$ cat src/rtl/sdram_arbit.sv
// SDRAM command-bus arbiter: the init sequencer owns the bus until init_end, then
// auto-refresh, write and read are granted one at a time, each until its end pulse.
module sdram_arbit #(
    parameter logic [3:0]  CMD_NOP = 4'b0111,
    parameter int unsigned ADDR_W  = 13,
    parameter int unsigned BA_W    = 2
) (
    input  logic              init_clk,
    input  logic              init_rst_n,
    input  logic              init_end,
    input  logic [3:0]        init_cmd,
    input  logic [ADDR_W-1:0] init_addr,
    input  logic [BA_W-1:0]   init_bank,
    input  logic              aref_req,
    input  logic              aref_end,
    input  logic [3:0]        aref_cmd,
    input  logic [ADDR_W-1:0] aref_addr,
    input  logic [BA_W-1:0]   aref_bank,
    input  logic              wr_req,
    input  logic              wr_end,
    input  logic [3:0]        wr_cmd,
    input  logic [ADDR_W-1:0] wr_addr,
    input  logic [BA_W-1:0]   wr_bank,
    input  logic              rd_req,
    input  logic              rd_end,
    input  logic [3:0]        rd_cmd,
    input  logic [ADDR_W-1:0] rd_addr,
    input  logic [BA_W-1:0]   rd_bank,
    output logic              aref_en,
    output logic              wr_en,
    output logic              rd_en,
    output logic              sdram_cke,
    output logic              sdram_cs_n,
    output logic              sdram_ras_n,
    output logic              sdram_cas_n,
    output logic              sdram_we_n,
    output logic [BA_W-1:0]   sdram_ba,
    output logic [ADDR_W-1:0] sdram_addr
);

    typedef enum logic [2:0] {
        StInit  = 3'd0,
        StArbit = 3'd1,
        StAref  = 3'd2,
        StWrite = 3'd3,
        StRead  = 3'd4
    } state_e;

    state_e            r_state;
    logic              r_last_wr;
    logic [3:0]        w_cmd;
    logic [ADDR_W-1:0] w_addr;
    logic [BA_W-1:0]   w_bank;

    always_ff @(posedge init_clk or negedge init_rst_n) begin
        if (!init_rst_n) begin
            r_state   <= StInit;
            r_last_wr <= 1'b0;
        end else begin
            case (r_state)
                StInit: begin
                    if (init_end) r_state <= StArbit;
                end
                StArbit: begin
                    // Refresh first; a wr/rd tie alternates on last_wr so neither starves.
                    if (aref_req)              r_state <= StAref;
                    else if (wr_req && rd_req) r_state <= r_last_wr ? StRead : StWrite;
                    else if (wr_req)           r_state <= StWrite;
                    else if (rd_req)           r_state <= StRead;
                end
                StAref: begin
                    if (aref_end) r_state <= StArbit;
                end
                StWrite: begin
                    if (wr_end) begin
                        r_state   <= StArbit;
                        r_last_wr <= 1'b1;
                    end
                end
                StRead: begin
                    if (rd_end) begin
                        r_state   <= StArbit;
                        r_last_wr <= 1'b0;
                    end
                end
                default: r_state <= StInit;
            endcase
        end
    end

    assign aref_en = (r_state == StAref);
    assign wr_en   = (r_state == StWrite);
    assign rd_en   = (r_state == StRead);

    always_comb begin
        w_cmd  = CMD_NOP;
        w_addr = '1;
        w_bank = '1;
        case (r_state)
            StInit: begin
                w_cmd  = init_cmd;
                w_addr = init_addr;
                w_bank = init_bank;
            end
            StAref: begin
                w_cmd  = aref_cmd;
                w_addr = aref_addr;
                w_bank = aref_bank;
            end
            StWrite: begin
                w_cmd  = wr_cmd;
                w_addr = wr_addr;
                w_bank = wr_bank;
            end
            StRead: begin
                w_cmd  = rd_cmd;
                w_addr = rd_addr;
                w_bank = rd_bank;
            end
            default: ;
        endcase
    end

    assign sdram_cke = 1'b1;
    assign {sdram_cs_n, sdram_ras_n, sdram_cas_n, sdram_we_n} = w_cmd;
    assign sdram_addr = w_addr;
    assign sdram_ba   = w_bank;

endmodule
$ cat config.mk
export PLATFORM = asap7
export DESIGN_NAME = sdram_arbit
export DESIGN_NICKNAME = d
export VERILOG_FILES = /design/src/rtl/sdram_arbit.sv
export SDC_FILE = /design/constraint.sdc
export NUM_CORES = 1
export LEC_CHECK = 0
export BUFFER_PORTS_ARGS = -buffer_cell BUFx2_ASAP7_75t_R
export CAP_MARGIN = 10
export CORE_MARGIN = 1
export CORE_UTILIZATION = 25
export CORNER = TC
export CTS_CLUSTER_SIZE = 30
export DETAILED_ROUTE_END_ITERATION = 7
export GPL_ROUTABILITY_DRIVEN = 1
export SETUP_SLACK_MARGIN = 2.0
export SLEW_MARGIN = 20
export SYNTH_ARGS = -nofsm -noshare
export SYNTH_HDL_FRONTEND = slang
export SYNTH_SLANG_ARGS = --single-unit
$ cat constraint.sdc
# times in ps, capacitances in fF
create_clock -name init_clk -period 321 [get_ports init_clk]
set_input_delay 32.1 -clock init_clk [delete_from_list [all_inputs] [get_ports init_clk]]
set_output_delay 32.1 -clock init_clk [all_outputs]
set_load 3 [all_outputs]
==> flow_metrics.env <==
export IMPL_status="complete, no violations"
export IMPL_worst_path_max_fanout=12
export IMPL_drive_above_1_share_pct=72.15
export IMPL_avgSynthCellArea_um2=0.1145
export IMPL_cts_root_buf="BUFx2"
export IMPL_drt_initial_drc_count=20
export IMPL_ys_warn_count=1
export IMPL_synthCells=130
export IMPL_critPathBufInv=2
export IMPL_whs_ps=4.857
export IMPL_layout_setup_ws_ps=9.277
export IMPL_startpoint_type="flop"
export IMPL_dr_pass1_iters=3
export IMPL_grt_pass1_wl_um=818
export IMPL_drt_total_wl_um=531
export IMPL_io_buffers=106
export IMPL_fillers=316
export IMPL_grt_pass1_vias=1810
export IMPL_clock_skew_final_ps=1.803
export IMPL_synth_top_cell_area_share_pct=14.10
export IMPL_syn_area_um2=14.89
export IMPL_vias=1835
export IMPL_crit_type="flop to output port"
export IMPL_yosys_area_top_type="AO21x1"
export IMPL_dp_hpwl_um=439.2
export IMPL_coreArea_um2=57.97
export IMPL_critPathSlowestCell="DFFASRHQNx1"
export IMPL_synthMostInstantiatedCell="AO21x1"
export IMPL_ys_ff_latch=4
export IMPL_overflow=0
export IMPL_cp_end_kind="output port"
export IMPL_finalPower_uw=511.5
export IMPL_cap_viol_max_count=0
export IMPL_cp_arrival_ps=280
export IMPL_cpPeakStageDelay_ps=75
export IMPL_fin_nets=324
export IMPL_n_antenna_cell=0
export IMPL_grt_max_degree=20
export IMPL_dp_slack_ps=21.75
export IMPL_crit_family="compound AO/OA/AOI/OAI gates"
export IMPL_io_pins=108
export IMPL_ys_async_sr_fraction_pct=100.0
export IMPL_cts_buffers_inserted=3
export IMPL_cts_path_max_buffers=2
export IMPL_synth_common_cells="24 x AO21x1, 15 x OA211x2, 15 x OR2x2"
export IMPL_hold_violations=0
export IMPL_gp_congestion=0.5275
export IMPL_hold_class="input port to asynchronous set/reset pin"
export IMPL_path_cells="BUFx6f, OR2x2, OA211x2, AO21x1, AO221x2, BUFx2"
export IMPL_cts_tree="built"
export IMPL_drtAntennaViolNets=0
export IMPL_insertion_delay_ps=34
export IMPL_die_h_um=9.716
export IMPL_cts_sinks=4
export IMPL_synthTopCellsByArea="AO21x1 14%, AO221x1 13%, OA211x2 12%"
export IMPL_wl_m3_um=216
export IMPL_grt_total_usage_pct=6.694
export IMPL_slew_violations=0
export IMPL_htreeDepth=1
export IMPL_drt_vias_per_instance=6.263
export IMPL_post_drt_wl_per_cell_um=1.812
export IMPL_vdd_ir_drop_max_mv=3.776
export IMPL_timing_fmax_mhz=3208
export IMPL_die_w_um=9.716
export IMPL_grt_setup_unrepaired="false"
export IMPL_setup_viol=0
export IMPL_worstMarginPinSlew_ps=71.49
export IMPL_dr_wl_m4_um=40
export IMPL_initial_core_util_pct=25.68
export IMPL_maxSlewHeadroom_pct=77.66
export IMPL_drc=0
export IMPL_routedLengthm2_um=190
export IMPL_synth_flop_cell="DFFASRHQNx1"
export IMPL_post_route_min_period_ps=311.7
export IMPL_tns_ps=0
export IMPL_required_ps=289
export IMPL_powerDensity_nw_per_um2=21550
export IMPL_rows=28
export IMPL_synth_cell_types=30
export IMPL_die_area_um2=94.40
export IMPL_path_clk_slew_ps=10
export IMPL_fin_crit_sh_pct=97.11
export IMPL_p_leak_uw=0.01881
export IMPL_syn2layout_area_growth_pct=59.45
export IMPL_seq_area_frac_synth_pct=10.19
-- worst paths after layout --
kind,cells after the start,slack (ps),end,from
min in group init_clk,2,11,r_last_wr$_DFFE_PN0P_,rd_end
worst max-delay path,6,9,sdram_addr[10],r_state[0]$_DFFE_PN0P_
max in group asynchronous,2,300,r_state[0]$_DFFE_PN0P_,init_rst_n
worst min-delay path,2,5,r_last_wr$_DFFE_PN0P_,init_rst_n
worst max register to register,4,91,r_last_wr$_DFFE_PN0P_,r_state[0]$_DFFE_PN0P_
worst min register to register,1,68,r_last_wr$_DFFE_PN0P_,r_last_wr$_DFFE_PN0P_
-- flip-flops by register name, indices dropped and copies added, names as in the netlist --
name / cells
r_state: 3
r_last_wr: 1
-- power by group --
group          internal (uW)  leakage, uW  switching (uW)
registers               24.0     0.000704            7.30
clock network           9.38     0.000205            5.64
logic                    240       0.0179             225
total                    273       0.0188             238
-- layout by cell type (no fill, tap or decap), drive strengths merged, types with 3 or more instances in the layout --
| cell | instances |
|---|---|
| AO21 | 24 |
| BUF | 118 |
| INV | 6 |
| OR2 | 15 |
| TIEHI | 5 |
| OA211 | 15 |
| OA21 | 3 |
| AOI21 | 3 |
| AND2 | 10 |
| AND3 | 3 |
| DFFASRHQN | 4 |
| AO221 | 18 |
-- layout make-up --
cell class,instances,area [um2],area share (%)
Clock buffer,3,0.2187,0.9214
Multi-Input combinational cell,104,11.12,46.87
Sequential cell,4,1.516,6.388
Inverter,6,0.4082,1.720
Tap cell,56,1.633,6.880
Tie cell,5,0.2187,0.9214
Timing Repair Buffer,115,8.617,36.30
-- per-layer routing --
layer	GRT usage [%]	up-vias
M4	1.982	83
M5	6.420	2
M7	0	-
M6	0	0
M3	11.65	149
M2	13.20	887
M1	-	714
-- logic make-up after synthesis --
logic type,Yosys count,share of synthesized area (%)
AO/OA/AOI/OAI,68,52.50
flip-flops,4,10.19
buffers and inverters,21,14.79
other,1,0.2938
AND/OR/NAND/NOR,36,22.23
-- stage by stage --
stage | util, % | area, um2 | instances
after floorplan | - | 15.06 | 134
after global placement | 39.76 | 23.05 | 286
after detailed placement | 39.76 | 23.05 | 286
after CTS | 40.85 | 23.68 | 293
after global routing | 40.95 | 23.74 | 293
final | 40.95 | 23.74 | 293
-- worst register-to-register path, stage by stage (launching register included) --
cell and delay (ps):
DFFASRHQNx1 75, INVx2 37, AND3x1 60, NAND2x1 20, AOI22x1 18
-- repair_timing --
item,in CTS,in global routing
setup endpoints to repair,19,5
gates resized for setup,1,1
cloned,0,0
hold buffers,1,0
setup buffers,3,0
endpoints found under the hold margin,4,0
Power figures use the tool's default switching activity.
